--- config.mk ---
export PLATFORM = asap7
export DESIGN_NAME = npx_frame_sched
export DESIGN_NICKNAME = d
export VERILOG_FILES = /design/src/rtl/npx_pkg.sv /design/src/rtl/npx_scale.sv /design/src/rtl/npx_frame_sched.sv
export SDC_FILE = /design/constraint.sdc
export NUM_CORES = 1
export LEC_CHECK = 0
export BUFFER_PORTS_ARGS = -buffer_cell BUFx4_ASAP7_75t_R
export CORE_ASPECT_RATIO = 2
export CORE_MARGIN = 1.2
export CORE_UTILIZATION = 55
export CORNER = TC
export CTS_BUF_LIST = BUFx4_ASAP7_75t_R
export CTS_CLUSTER_SIZE = 25
export DETAILED_ROUTE_END_ITERATION = 10
export PLACE_DENSITY = 0.83
export SYNTH_ARGS = -nofsm -noshare
export SYNTH_HDL_FRONTEND = slang
export SYNTH_SLANG_ARGS = --single-unit
export TNS_END_PERCENT = 1
--- constraint.sdc ---
# times in ps, capacitances in fF
create_clock -name clk -period 423 [get_ports clk]
set_input_delay 84.6 -clock clk [delete_from_list [all_inputs] [get_ports clk]]
set_output_delay 84.6 -clock clk [all_outputs]
set_load 1 [all_outputs]
--- src/rtl/npx_pkg.sv ---
// Shared types and widths for the NeoPixel frame scheduler and its channel scaler.
package npx_pkg;

    localparam int unsigned CH_W = 8;
    localparam int unsigned PX_W = 3 * CH_W;

    typedef enum logic [2:0] {
        StIdle,
        StFetch,
        StWait,
        StSend,
        StLatch,
        StDone
    } state_e;

endpackage

--- src/rtl/npx_scale.sv ---
// One-channel brightness scaler: (ch * scale) >> 8, purely combinational.
module npx_scale
    import npx_pkg::*;
(
    input  logic [CH_W-1:0] ch,
    input  logic [CH_W-1:0] scale,
    output logic [CH_W-1:0] scaled
);

    logic [2*CH_W-1:0] prod;

    assign prod   = {{CH_W{1'b0}}, ch} * {{CH_W{1'b0}}, scale};
    assign scaled = prod[2*CH_W-1:CH_W];

endmodule

--- src/rtl/npx_frame_sched.sv ---
// Frame scheduler: reads NUM_LEDS pixel words, hands them to the serializer, then holds the latch gap.
// Define NPX_BRIGHTNESS_EN to scale every channel by the global brightness input.
module npx_frame_sched
    import npx_pkg::*;
#(
    parameter int unsigned NUM_LEDS     = 96,
    parameter int unsigned LATCH_CYCLES = 8192,
    parameter int unsigned AUTO_REFRESH = 0
) (
    input  logic            clk,
    input  logic            rst,
    input  logic            start,
    output logic            busy,
    output logic            done,
    output logic            rd_en,
    output logic [7:0]      rd_addr,
    input  logic [PX_W-1:0] rd_data,
    output logic [PX_W-1:0] px_data,
    output logic            px_valid,
    input  logic            px_ready,
    output logic            latch,
    input  logic [CH_W-1:0] brightness
);

    localparam int unsigned      CNT_W     = $clog2(LATCH_CYCLES + 1);
    localparam logic [7:0]       LAST_ADDR = 8'(NUM_LEDS - 1);
    localparam logic [CNT_W-1:0] CNT_LAST  = CNT_W'(LATCH_CYCLES - 1);

    state_e           state_q, state_d;
    logic [7:0]       addr_q, addr_d;
    logic [PX_W-1:0]  px_q, px_d;
    logic [CNT_W-1:0] cnt_q, cnt_d;
    logic [PX_W-1:0]  px_in;

`ifdef NPX_BRIGHTNESS_EN
    for (genvar i = 0; i < 3; i++) begin : g_scale
        npx_scale u_scale (
            .ch     (rd_data[i*CH_W +: CH_W]),
            .scale  (brightness),
            .scaled (px_in[i*CH_W +: CH_W])
        );
    end
`else
    logic unused_brightness;
    assign unused_brightness = ^brightness;
    assign px_in             = rd_data;
`endif

    always_ff @(posedge clk or posedge rst) begin
        if (rst) begin
            state_q <= StIdle;
            addr_q  <= '0;
            px_q    <= '0;
            cnt_q   <= '0;
        end else begin
            state_q <= state_d;
            addr_q  <= addr_d;
            px_q    <= px_d;
            cnt_q   <= cnt_d;
        end
    end

    always_comb begin
        state_d = state_q;
        addr_d  = addr_q;
        px_d    = px_q;
        cnt_d   = cnt_q;
        unique case (state_q)
            StIdle: begin
                if (start) begin
                    state_d = StFetch;
                    addr_d  = '0;
                end
            end
            StFetch: state_d = StWait;
            StWait: begin
                // RAM data lands exactly one cycle after the read strobe.
                px_d    = px_in;
                state_d = StSend;
            end
            StSend: begin
                if (px_ready) begin
                    if (addr_q == LAST_ADDR) begin
                        state_d = StLatch;
                    end else begin
                        addr_d  = addr_q + 8'd1;
                        state_d = StFetch;
                    end
                end
            end
            StLatch: begin
                if (cnt_q == CNT_LAST) begin
                    cnt_d   = '0;
                    state_d = StDone;
                end else begin
                    cnt_d = cnt_q + 1'b1;
                end
            end
            StDone: begin
                if (AUTO_REFRESH != 0 || start) begin
                    state_d = StFetch;
                    addr_d  = '0;
                end else begin
                    state_d = StIdle;
                end
            end
            default: state_d = StIdle;
        endcase
    end

    assign busy     = (state_q != StIdle);
    assign rd_en    = (state_q == StFetch);
    assign px_valid = (state_q == StSend);
    assign latch    = (state_q == StLatch);
    assign done     = (state_q == StDone);
    assign rd_addr  = addr_q;
    assign px_data  = px_q;

endmodule

--- asap7_excerpts/config.mk ---
# From asap7/config.mk (excerpt)
# A value set with ?= is a default, which the design's own settings replace.
export DONT_USE_CELLS          = *x1p*_ASAP7* *xp*_ASAP7*
export DONT_USE_CELLS          += SDF* ICG*
export IO_PLACER_H             ?= M4
export IO_PLACER_V             ?= M5
export PLACE_DENSITY ?= 0.60
export MIN_ROUTING_LAYER       ?= M2
export MIN_CLK_ROUTING_LAYER   ?= M4
export MAX_ROUTING_LAYER       ?= M7
--- asap7_excerpts/tech.lef ---
# From asap7/lef/asap7_tech_1x_201209.lef (excerpt)
LAYER M1
  TYPE ROUTING ;
  DIRECTION VERTICAL ;
  PITCH 0.036 ;
  WIDTH 0.018 ;
END M1
LAYER M2
  TYPE ROUTING ;
  DIRECTION HORIZONTAL ;
  WIDTH 0.018 ;
  PITCH 0.045 0.036 ;
END M2
LAYER M3
  TYPE ROUTING ;
  DIRECTION VERTICAL ;
  PITCH 0.036 ;
  WIDTH 0.018 ;
END M3
LAYER M4
  TYPE ROUTING ;
  DIRECTION HORIZONTAL ;
  PITCH 0.048 ;
  WIDTH 0.024 ;
END M4
LAYER M5
  TYPE ROUTING ;
  DIRECTION VERTICAL ;
  PITCH 0.048 ;
  WIDTH 0.024 ;
END M5
LAYER M6
  TYPE ROUTING ;
  DIRECTION HORIZONTAL ;
  PITCH 0.064 ;
  WIDTH 0.032 ;
END M6
LAYER M7
  TYPE ROUTING ;
  DIRECTION VERTICAL ;
  PITCH 0.064 ;
  WIDTH 0.032 ;
  TYPE ROUTING ;
  DIRECTION VERTICAL ;
END M7
# From asap7/lef/asap7sc7p5t_28_R_1x_220121a.lef (excerpt)
SITE asap7sc7p5t
  CLASS CORE ;
  SIZE 0.054 BY 0.270 ;
END asap7sc7p5t
--- asap7_excerpts/setRC.tcl ---
# From asap7/setRC.tcl (excerpt)
# kohm/um and fF/um, for estimates until the routed wires are extracted.
set_layer_rc -layer M2 -resistance 4.62311E-02 -capacitance 1.84542E-01
set_layer_rc -layer M3 -resistance 3.63251E-02 -capacitance 1.53955E-01
set_layer_rc -layer M4 -resistance 2.03083E-02 -capacitance 1.89434E-01
set_layer_rc -layer M5 -resistance 1.93005E-02 -capacitance 1.71593E-01
set_layer_rc -layer M6 -resistance 1.18619E-02 -capacitance 1.76146E-01
set_layer_rc -layer M7 -resistance 1.25311E-02 -capacitance 1.47030E-01
set_wire_rc -signal -resistance 3.23151E-02 -capacitance 1.73323E-01
set_wire_rc -clock -resistance 5.13971E-02 -capacitance 1.44549E-01
--- asap7_excerpts/cells.lib ---
/* Excerpt of the cell library that the flow read, with its values unchanged. Cells: for some kinds
   of gate, the type with the most total area after synthesis of the first run. Some cells of the
   worst setup path after layout of the first run are included. Delay tables are given for some arcs
   of that path, cut to the rows and columns near its slews and loads. Further tables are examples,
   with their first few index points only. Units and nominal conditions, the same in each file, are
   given once. Everything else is left out. */
/* asap7/lib/NLDM/asap7sc7p5t_INVBUF_RVT_TT_nldm_220122.lib.gz */
library (asap7sc7p5t_INVBUF_RVT_TT_nldm_211120) {
  delay_model : table_lookup;
  capacitive_load_unit (1,ff);
  leakage_power_unit : "1pW";
  time_unit : "1ps";
  voltage_unit : "1V";
  input_threshold_pct_fall : 50;
  input_threshold_pct_rise : 50;
  nom_temperature : 25;
  nom_voltage : 0.7;
  output_threshold_pct_fall : 50;
  output_threshold_pct_rise : 50;
  slew_lower_threshold_pct_fall : 10;
  slew_lower_threshold_pct_rise : 10;
  slew_upper_threshold_pct_fall : 90;
  slew_upper_threshold_pct_rise : 90;
  operating_conditions (PVT_0P7V_25C) {
    process : 1;
    temperature : 25;
    voltage : 0.7;
  }
  lu_table_template (delay_template_7x7_x1) {
    variable_1 : input_net_transition;
    variable_2 : total_output_net_capacitance;
  }
  cell (BUFx3_ASAP7_75t_R) {
    area : 0.08748;
    pin (Y) {
      direction : output;
      function : "A";
      timing () {
        related_pin : "A";
        timing_sense : positive_unate;
        timing_type : combinational;
        cell_rise (delay_template_7x7_x1) {
          index_1 ("10, 20");
          index_2 ("2.88, 5.76, 11.52");
          values ( \
            "19.5031, 23.7218, 31.6066", \
            "22.7706, 26.961, 34.7612" \
          );
        }
      }
    }
    pin (A) {
      direction : input;
      capacitance : 0.62959;
    }
  }
  cell (BUFx4_ASAP7_75t_R) {
    area : 0.10206;
    pin (Y) {
      direction : output;
      function : "A";
      timing () {
        related_pin : "A";
        timing_sense : positive_unate;
        timing_type : combinational;
        cell_rise (delay_template_7x7_x1) {
          index_1 ("10, 20, 40, 80");
          index_2 ("2.88, 5.76");
          values ( \
            "25.4088, 29.4016", \
            "28.9771, 32.7854", \
            "35.6106, 39.4194", \
            "45.6689, 49.6695" \
          );
        }
      }
    }
    pin (A) {
      direction : input;
      capacitance : 0.538751;
    }
  }
  cell (INVx1_ASAP7_75t_R) {
    area : 0.04374;
    leakage_power () {
      value : 51.1588;
    }
    pin (Y) {
      direction : output;
      function : "!A";
      timing () {
        related_pin : "A";
        timing_sense : negative_unate;
        timing_type : combinational;
        cell_rise (delay_template_7x7_x1) {
          index_1 ("40, 80");
          index_2 ("0.72, 1.44");
          values ( \
            "15.6899, 20.6986", \
            "21.0838, 28.1233" \
          );
        }
        cell_fall (delay_template_7x7_x1) {
          index_1 ("20, 40");
          index_2 ("2.88, 5.76, 11.52");
          values ( \
            "18.4017, 27.697, 46.399", \
            "24.5832, 35.049, 53.655" \
          );
        }
      }
    }
    pin (A) {
      direction : input;
      capacitance : 0.619928;
    }
  }
}
/* asap7/lib/NLDM/asap7sc7p5t_OA_RVT_TT_nldm_211120.lib.gz */
library (asap7sc7p5t_OA_RVT_TT_nldm_211120) {
  power_lut_template (power_template_7x7_x1) {
    variable_1 : input_transition_time;
    variable_2 : total_output_net_capacitance;
  }
  cell (OA21x2_ASAP7_75t_R) {
    area : 0.10206;
    leakage_power () {
      value : 177.822;
    }
    pin (Y) {
      direction : output;
      function : "(A1 * B) + (A2 * B)";
      internal_power () {
        related_pin : "B";
        when : "(!A1 * A2)";
        rise_power (power_template_7x7_x1) {
          index_1 ("5, 10");
          index_2 ("1.44, 2.88");
          values ( \
            "0.171632, 0.179926", \
            "0.167973, 0.176017" \
          );
        }
      }
    }
    pin (A1) {
      direction : input;
      capacitance : 0.554684;
    }
    pin (A2) {
      direction : input;
      capacitance : 0.584891;
    }
    pin (B) {
      direction : input;
      capacitance : 0.572654;
    }
  }
}
/* asap7/lib/NLDM/asap7sc7p5t_SEQ_RVT_TT_nldm_220123.lib */
library (asap7sc7p5t_SEQ_RVT_TT_nldm_220123) {
  lu_table_template (delay_template_7x7) {
    variable_1 : input_net_transition;
    variable_2 : total_output_net_capacitance;
  }
  power_lut_template (passive_power_template_7x1) {
    variable_1 : input_transition_time;
  }
  cell (DFFASRHQNx1_ASAP7_75t_R) {
    area : 0.37908;
    leakage_power () {
      value : 288.555;
    }
    pin (QN) {
      direction : output;
      function : "IQN";
      timing () {
        related_pin : "CLK";
        timing_sense : non_unate;
        timing_type : rising_edge;
        cell_rise (delay_template_7x7) {
          index_1 ("10, 20, 40");
          index_2 ("0.72, 1.44, 2.88");
          values ( \
            "53.0107, 58.1956, 66.7304", \
            "56.3661, 61.5683, 70.0939", \
            "61.9452, 67.1315, 75.668" \
          );
        }
      }
    }
    pin (CLK) {
      direction : input;
      capacitance : 0.462899;
      internal_power () {
        when : "(!D * !RESETN * !SETN * !QN)";
        rise_power (passive_power_template_7x1) {
          index_1 ("5, 10");
          values ( \
            "0.267014, 0.264108" \
          );
        }
      }
    }
    pin (D) {
      direction : input;
      capacitance : 0.561679;
    }
    pin (RESETN) {
      direction : input;
      capacitance : 0.73979;
    }
    pin (SETN) {
      direction : input;
      capacitance : 1.07945;
    }
    ff (IQN,IQNN) {
      clear : "!SETN";
      clocked_on : "CLK";
      next_state : "!D";
      preset : "!RESETN";
    }
  }
}
/* asap7/lib/NLDM/asap7sc7p5t_SIMPLE_RVT_TT_nldm_211120.lib.gz */
library (asap7sc7p5t_SIMPLE_RVT_TT_nldm_211120) {
  lu_table_template (delay_template_7x7_x1) {
    variable_1 : input_net_transition;
    variable_2 : total_output_net_capacitance;
  }
  cell (NAND2x1_ASAP7_75t_R) {
    area : 0.08748;
    leakage_power () {
      value : 91.2355;
    }
    pin (Y) {
      direction : output;
      function : "(!A) + (!B)";
    }
    pin (A) {
      direction : input;
      capacitance : 0.990183;
    }
    pin (B) {
      direction : input;
      capacitance : 0.990331;
    }
  }
  cell (OR3x1_ASAP7_75t_R) {
    area : 0.08748;
    pin (Y) {
      direction : output;
      function : "(A) + (B) + (C)";
      timing () {
        related_pin : "A";
        timing_sense : positive_unate;
        timing_type : combinational;
        cell_fall (delay_template_7x7_x1) {
          index_1 ("20, 40");
          index_2 ("2.88, 5.76, 11.52");
          values ( \
            "39.1567, 49.4658, 68.614", \
            "44.7739, 55.0552, 74.2353" \
          );
        }
      }
    }
    pin (A) {
      direction : input;
      capacitance : 0.591509;
    }
    pin (B) {
      direction : input;
      capacitance : 0.553062;
    }
    pin (C) {
      direction : input;
      capacitance : 0.553348;
    }
  }
  cell (XOR2x2_ASAP7_75t_R) {
    area : 0.16038;
    leakage_power () {
      value : 239.295;
    }
    pin (Y) {
      direction : output;
      function : "(A * !B) + (!A * B)";
    }
    pin (A) {
      direction : input;
      capacitance : 0.920837;
    }
    pin (B) {
      direction : input;
      capacitance : 0.972031;
    }
  }
}
**The excerpt's cells in the synthesized netlist of the first run**

Cells by type:

| library cell | number | area (µm²) |
|---|---|---|
| DFFASRHQNx1 | 49 | 18.575 |
| OA21x2 | 27 | 2.756 |
| NAND2x1 | 26 | 2.274 |
| INVx1 | 39 | 1.706 |
| XOR2x2 | 8 | 1.283 |
| OR3x1 | 7 | 0.612 |
| BUFx3 | 1 | 0.087 |
| other types (28) | 86 | 9.258 |
| total | 243 | 36.552 |

**Cell delays on the worst setup path of the routed design of the first run**

Extracted parasitics: loads include the wires, and delays are computed at the effective capacitance, not at the whole load.

- Kind: register -> output
- Clock arrival at the launching flip-flop: 58.1 ps

Arcs:

| library cell | timing arc | edge in and out | input wire delay (ps) | input transition (ps) | fanout | load (fF) | cell delay (ps) | output arrival (ps) |
|---|---|---|---|---|---|---|---|---|
| DFFASRHQNx1 | CLK -> QN | rise -> rise | 0.0 | 27.1 | 1 | 0.74 | 58.5 | 116.6 |
| BUFx3 | A -> Y | rise -> rise | 0.1 | 18.8 | 15 | 10.50 | 31.7 | 148.3 |
| INVx1 | A -> Y | rise -> fall | 1.8 | 37.7 | 6 | 3.98 | 27.7 | 177.9 |
| OR3x1 | A -> Y | fall -> fall | 0.2 | 35.2 | 9 | 9.64 | 65.7 | 243.8 |
| INVx1 | A -> Y | fall -> rise | 0.3 | 76.3 | 2 | 1.31 | 26.1 | 270.2 |
| BUFx4 | A -> Y | rise -> rise | 0.1 | 30.1 | 1 | 1.11 | 30.0 | 300.2 |

- Arrival: 300.3 ps
- Data required time: 338.4 ps
- Setup slack: 38.1 ps

==> results.toml, run 1 <==
[drt]
routed_via_density = 5.78
m4_length_um = 51
wl_m2_um = 239
drc = 0
dr.pass1.iters = 2
wl_m3_um = 333
routed.top_layer = "M5"
drt_iter0_drc = 55
final_antenna_net_count = 0
wl_per_cell_um = 1.51
drt-total-wl_um = 658
vias = 2513

[setup_path]
cp_max_fo = 15
crit_start = "state_q[2]"
reg2reg_depth = 4
worst-path-buf-inv = 4
cp.depth = 5
slowest_stage = "OR3x1"
crit_path_end_kind = "output port"
arrival_ps = 300
crit_chain = "BUFx3 > INVx1 > OR3x1 > INVx1 > BUFx4"
crit_end = "px_valid"
cp.required_ps = 338
slowest_delay_ps = 66
cp-start-kind = "flip-flop"
critPathTopFamily = "buffers and inverters"
crit_top_cell = "INVx1"
path_class = "flip-flop to output port"
rr_startpoint = "state_q[1]"
r2r_end = "cnt_q[12]"
r2r_slack_ps = 108

[timing]
setup_viol = 0
tightest_slew_ps = 216
finalCriticalPeriod_ps = 385
tns_ps = 0
rsz0062_at_grt = "no"
max_freq_mhz = 2600
max_slew_margin_pct = 32.5
finalCritPeriodShare_pct = 91.0
hold_violations = 0
drv_slew = 0
clock_skew_ps = 4.50

[global_route]
grt_pass1_wl_mm = 1.12
grt-ovfl-total = 0
track_usage_pct = 7.30
grt_max_degree = 50
grt_pass1_vias = 2367

[power_and_ir_drop]
p_sw_mw = 0.203
switching_share_pct = 36.0
cellPowerDensity_nw_per_um2 = 11900
vdd_drop_max_mv = 7.09
pwr-share-comb_pct = 48.3
seqPwrFrac_pct = 39.5
internal_power_mw = 0.362
p_leak_nw = 33.1
total_power_mw = 0.566
pwr-share-clk_pct = 12.2

[placement]
numPortBuffers = 64
dp_cells = 427
place_congestion = 0.486
dp_hpwl_um = 497

[clock_tree]
cts_tree = "built"
hold_buffers = 0
cts_resized = 0
clockBufferDepth = 2
cts_max_level = 2
numCtsBuffers = 5
cts-root-buf = "BUFx4"
insertion_delay_ps = 59
clock-sinks = 49
path_clk_slew_ps = 29
cts_setup_buffers = 0

[finish]
nNetsFinal = 386
synthToLayoutAreaGrowth_pct = 29.7
diodes = 0
fin_cells = 435
drive_gt1_share_pct = 36.8

[floorplanning]
die_area_um2 = 114
die_w_um = 8.16
start_util_pct = 56.8
ios = 73
die_y_um = 13.9
rows = 42
core-area_um2 = 64.3

[run_status]
status = "completed"

[synth]
synthesis.area_um2 = 36.6
syn_inst = 243
avgSynthCellArea_um2 = 0.150
yosysWarnings = 1
seq_area_frac_synth_pct = 50.8
synth_seq_cells = 49
synth.distinct_cells = 35

[min_path]
hold_path.class = "primary input to flip-flop"

[run]
drv_cap = 0
==> routing by layer <==
metal | GRT usage [%] | vias to the layer above
M3 | 14.1 | 142
M4 | 2.59 | 38
M2 | 16.1 | 1373
M6 | 0 | 0
M7 | 0 | -
M1 | - | 960
M5 | 3.23 | 0
==> synth_stat cells (all sizes together) <==
master,number,area share [%]
DFFASRHQN,49,51
INV,42,5.2
OA21,27,7.5
NAND2,26,6.2
BUF,14,3.3
AND3,11,2.6
OR4,8,2.3
XOR2,8,3.5
AND2,7,1.7
AO21,7,1.7
OR3,7,1.7
NOR2,5,1.2
OAI21,5,1.6
NOR3,4,1.8
OAI22,4,1.6
OR5,3,0.96
AND4,2,0.56
AND5,2,0.64
AOI211,2,0.96
AO211,1,0.64
AO31,1,0.64
AOI22,1,0.40
OA211,1,0.32
OA222,1,0.48
OA22,1,0.40
OA31,1,0.60
OR2,1,0.24
TIEHI,1,0.12
XNOR2,1,0.44
==> cell families (layout without fill, tap and decap cells) <==
kind of cell	Yosys count	in the layout	share of synthesized area [%]
AOI/OAI and AO/OA	52	52	16.8
xor gates and xnor gates	9	9	3.95
buffers and inverters	56	116	8.46
DFF	49	49	50.8
other	1	49	0.120
and+or+nand+nor	76	76	19.8
==> power groups by stage <==
stage               registers, mW  clock network (mW)  logic [mW]
finish                      0.223              0.0693       0.273
floorplan                   0.214                   0       0.199
global placement            0.226                   0       0.271
global route                0.227              0.0737       0.288
CTS                         0.223              0.0701       0.276
detailed placement          0.227                   0       0.274
==> per-stage QoR <==
| step | setup slack, ps | cell area, um^2 | util, % | hold WS (ps) |
|---|---|---|---|---|
| 2_1_floorplan | 155 | 38.7 | - | 60.5 |
| 3_3_place_gp | 109 | 46.7 | 72.6 | 63.8 |
| 3_5_place_dp | 106 | 46.7 | 72.6 | 65.5 |
| 4_1_cts | 36.9 | 47.4 | 73.7 | 50.3 |
| 5_1_grt | 24.6 | 47.4 | 73.7 | 47.8 |
| 6_report | 38.1 | 47.4 | 73.7 | 51.1 |
==> area by class of cell <==
class,count,area (um^2)
fillers,325,16.9
flip-flops and latches,49,18.6
clock inverters,3,0.219
well taps,84,2.45
tie cells,49,2.14
inverters,42,1.91
clock buffers,5,0.510
repair buffers,66,6.77
multi-input cells,137,14.8
==> worst min-delay path by stage <==
| stage | from | slack (ps) | end | cells after the start |
|---|---|---|---|---|
| floorplan | rd_addr[4] | 61 | rd_addr[4] | 1 |
| global placement | rd_addr[4] | 64 | rd_addr[4] | 1 |
| detailed placement | rd_addr[4] | 65 | rd_addr[4] | 1 |
| CTS | rd_data[3] | 50 | px_data[3] | 2 |
| global route | rd_data[21] | 48 | px_data[21] | 2 |
| finish | rd_data[5] | 51 | px_data[5] | 2 |
==> sequential cells by signal, summed over array words and instances, names as in the netlist <==
name     flops
px_data     24
cnt_q       14
rd_addr      8
state_q      3
==> placed cells by master (no fill, tap or decap), types with 3 or more instances in the layout <==
master       Yosys  routed
NAND2x1         26      26
OAI21x1          5       5
OAI22x1          4       4
DFFASRHQNx1     49      49
INVx2            2       4
OA21x2          27      27
OR4x1            7       7
XOR2x2           8       8
OR3x1            7       7
AO21x1           7       7
INVx1           39      38
AND2x2           7       7
NOR3x1           4       4
OR5x1            3       3
BUFx4            0      69
NOR2x1           5       5
AND3x1          11      11
TIEHIx1          1      49
No activity file was read; power rests on OpenSTA's default activity.
==> run 2, diff against run 1 <==
Settings changed: CORE_UTILIZATION 55 to 40, PLACE_DENSITY 0.83 to not set, SLEW_MARGIN set to 20.
==> results.toml, run 2 (synthesized netlist as in run 1, its figures left out) <==
[finish]
final_common_cell = "BUFx4"
final_cell_mix = "69 x BUFx4, 49 x DFFASRHQNx1, 49 x TIEHIx1"
drive_gt1_share_pct = 36.9
largest_reg_flops = 24
synthToLayoutAreaGrowth_pct = 31.1
fill_cells = 486
nNetsFinal = 387
regArea_um2 = 18.6
multi_input_area_um2 = 14.8
diodes = 0

[timing]
hold_violations = 0
clock_skew_ps = 4.60
holdWs_ps = 50.4
max_freq_mhz = 2610
rsz0062_at_grt = "no"
drv_slew = 0
setup_viol = 0
max_slew_margin_pct = 31.7
tns_ps = 0
finalCriticalPeriod_ps = 384
tightest_slew_ps = 218
finalCritPeriodShare_pct = 90.7

[drt]
routed_via_density = 5.60
drc = 0
dr.pass1.iters = 4
wl_m2_um = 254
wl_m3_um = 388
final_antenna_net_count = 0
drt-total-wl_um = 734
vias = 2518
drt_iter0_drc = 25
m4_length_um = 29
wl_per_cell_um = 1.63

[floorplanning]
start_util_pct = 41.3
die_y_um = 15.9
die_area_um2 = 146
core-area_um2 = 88.6
ios = 73
rows = 49
die_w_um = 9.16

[global_route]
grt_max_degree = 50
grt_pass1_wl_mm = 1.18
grt_pass1_vias = 2487
grt-ovfl-total = 0
track_usage_pct = 6.29

[placement]
place_congestion = 0.531
dp_hpwl_um = 548
numPortBuffers = 64

[setup_path]
worst-path-buf-inv = 2
slowest_stage = "DFFASRHQNx1"
crit_chain = "OR3x1 > INVx1 > BUFx4"
cp-start-kind = "flip-flop"
cp_max_fo = 13
slowest_delay_ps = 103
critPathTopFamily = "flip-flops"
cp.required_ps = 338
reg2reg_depth = 4
cp.depth = 3
crit_path_end_kind = "output port"
path_class = "flip-flop to output port"
arrival_ps = 299

[run]
drv_cap = 0

[run_status]
status = "completed"

[clock_tree]
cts-root-buf = "BUFx4"
cts_setup_buffers = 0
path_clk_slew_ps = 29
hold_buffers = 0
clockBufferDepth = 2
clock-sinks = 49
cts_tree = "built"
insertion_delay_ps = 60
numCtsBuffers = 5
cts_max_level = 2
cts_resized = 0

[min_path]
hold_path.class = "primary input to flip-flop"
worstHoldPathCells = 2

[power_and_ir_drop]
p_leak_nw = 33.3
cellPowerDensity_nw_per_um2 = 11900
vdd_drop_max_mv = 2.46
[run 2: stage by stage]
step	util (%)	power [mW]	setup slack, ps	area, um^2	std cells
finish	54.1	0.569	39.5	47.9	450
global route	54.1	0.593	28.8	47.9	450
CTS	54.1	0.574	39.2	47.9	450
detailed placement	53.3	0.504	110	47.2	442
global placement	53.3	0.503	108	47.2	442
floorplan	-	0.413	155	38.7	291
[run 2: cell type report]
class	instances	area share, %
clock buffers	5	1.07
well taps	98	5.96
multi-input cells	137	31.0
tie cells	49	4.47
clock inverters	3	0.456
flip-flops and latches	49	38.8
inverters	42	3.99
repair buffers	67	14.3
[run 2: worst register-to-register path: cells and delay by family, from the launching register on]
family	cells	stage delay (ps)
AND/OR/NAND/NOR	2	124
flip-flops	1	104
buffers and inverters	1	38
XOR/XNOR	1	38
[run 2: per-layer routing]
metal | global-route usage [%] | part of all wire [%] | vias to the layer above
M7 | 0 | 0 | -
M6 | 0 | 0 | 0
M1 | - | - | 962
M4 | 1.36 | 4.0 | 50
M2 | 11.5 | 35 | 1393
M5 | 4.03 | 8.3 | 0
M3 | 13.8 | 53 | 113
[run 2: final timing paths]
kind	slack [ps]	startpoint	endpoint
min in group asynchronous	80	rst	px_data[4]
worst min register to register	64	rd_addr[4]	rd_addr[4]
worst max register to register	104	state_q[1]	cnt_q[12]
worst min-delay path	50	rd_data[1]	px_data[1]
max in group asynchronous	299	rst	cnt_q[9]
worst max-delay path	39	state_q[1]	px_valid
[run 2: power breakdown]
part	switching, mW	internal (mW)
clock network	0.0458	0.0243
logic	0.115	0.160
registers	0.0439	0.179
total	0.205	0.363
==> run 3, diff against run 2 <==
Clock period 423 ps to 495 ps, I/O delays scaled along.
==> results.toml, run 3 (synthesized netlist as in run 1, its figures left out) <==
[timing]
tightest_slew_ps = 155
finalCriticalPeriod_ps = 404
rsz0062_at_grt = "no"
finalCritPeriodShare_pct = 81.7
clock_skew_ps = 3.39
tns_ps = 0
max_freq_mhz = 2470
setup_viol = 0
drv_slew = 0
postLayoutSetupSlackWorst_ps = 90.5
max_slew_margin_pct = 51.7
hold_violations = 0

[clock_tree]
path_clk_slew_ps = 28
cts_tree = "built"
insertion_delay_ps = 59
cts_setup_buffers = 0
clock-sinks = 49
cts-root-buf = "BUFx4"
cts_resized = 0
hold_buffers = 0
numCtsBuffers = 5
cts_max_level = 2
clockBufferDepth = 2

[drt]
wl_m3_um = 351
drc = 0
wl_per_cell_um = 1.60
final_antenna_net_count = 0
m4_length_um = 36
wl_m2_um = 257
dr.pass1.iters = 4
routed_via_density = 5.60
drt-total-wl_um = 720
vias = 2524
drt_iter0_drc = 38

[floorplanning]
die_w_um = 9.16
die_y_um = 15.9
die_area_um2 = 146
rows = 49
ios = 73
start_util_pct = 41.3
core-area_um2 = 88.6

[finish]
regArea_um2 = 18.6
synthToLayoutAreaGrowth_pct = 32.4
diodes = 0
multi_input_area_um2 = 14.8
fill_cells = 517
drive_gt1_share_pct = 37.1
nNetsFinal = 388
final_common_cell = "BUFx4"
final_cell_mix = "70 x BUFx4, 49 x DFFASRHQNx1, 49 x TIEHIx1"
largest_reg_flops = 24
stdcell_area_um2 = 48.4

[placement]
numPortBuffers = 64
dp_hpwl_um = 541
place_ws_ps = 158
place_congestion = 0.535
dpl_cell_area_um2 = 47.0

[setup_path]
path_class = "flip-flop to output port"
slowest_stage = "OR3x1"
crit_top_cell = "INVx1"
arrival_ps = 305
crit_chain = "BUFx3 > INVx1 > OR3x1 > INVx1 > BUFx4"
cp-start-kind = "flip-flop"
r2r_slack_ps = 177
cp.required_ps = 396
cp_max_fo = 15
crit_path_end_kind = "output port"
slowest_delay_ps = 67

[run]
drv_cap = 0

[power_and_ir_drop]
cellPowerDensity_nw_per_um2 = 10100
p_leak_nw = 34.0
vdd_drop_max_mv = 2.16

[global_route]
grt_max_degree = 50
grt-ovfl-total = 0
track_usage_pct = 6.25
grt_pass1_vias = 2408
grt_pass1_wl_mm = 1.17

[min_path]
hold_path.class = "primary input to asynchronous set/reset pin"

[run_status]
status = "completed"
run 3: layout make-up:
cell class / count / area share [%]
Timing Repair Buffer: 68 / 15.1
Tie cell: 49 / 4.43
Tap cell: 98 / 5.90
Sequential cell: 49 / 38.4
Clock inverter: 2 / 0.361
Inverter: 42 / 3.95
Multi-Input combinational cell: 137 / 30.7
Clock buffer: 6 / 1.27
run 3: path summary, 6_finish.rpt:
| check | cells past startpoint | to | from |
|---|---|---|---|
| max | 5 | px_valid | state_q[2] |
| min | 2 | px_data[1] | rst |
| max reg2reg | 4 | cnt_q[12] | state_q[1] |
| min reg2reg | 1 | rd_addr[4] | rd_addr[4] |
| max in group asynchronous | 4 | state_q[1] | rst |
| min in group clk | 1 | rd_addr[4] | rd_addr[4] |
run 3: routing by layer:
metal / vias up / share of wire, % / GRT usage, %
M1: 964 / - / -
M7: - / 0 / 0
M2: 1385 / 36 / 12.1
M3: 125 / 49 / 12.3
M5: 0 / 10 / 4.86
M6: 0 / 0 / 0
M4: 50 / 5.0 / 1.53
run 3: report_power, final:
| part | total, mW | switching, mW | internal, mW | leakage [nW] |
|---|---|---|---|---|
| Sequential | 0.190 | 0.0372 | 0.153 | 8.31 |
| Combinational | 0.235 | 0.0983 | 0.137 | 24.8 |
| Clock | 0.0624 | 0.0385 | 0.0239 | 0.921 |
| Total | 0.488 | 0.174 | 0.313 | 34.0 |
run 3: metrics by stage:
stage	power (mW)	utilization [%]	hold WS (ps)	cells
finish	0.488	54.6	43.3	451
global route	0.510	54.6	39.5	451
detailed placement	0.430	53.1	65.9	441
CTS	0.491	54.0	63.7	449
floorplan	0.353	-	60.5	291
global placement	0.428	53.1	65.0	441
run 3: critical path, delay by kind of cell, from the launching register on:
| kind | cells | cell delay [ps] |
|---|---|---|
| buffers and inverters | 4 | 117 |
| flip-flops | 1 | 59 |
| AND/OR/NAND/NOR | 1 | 67 |
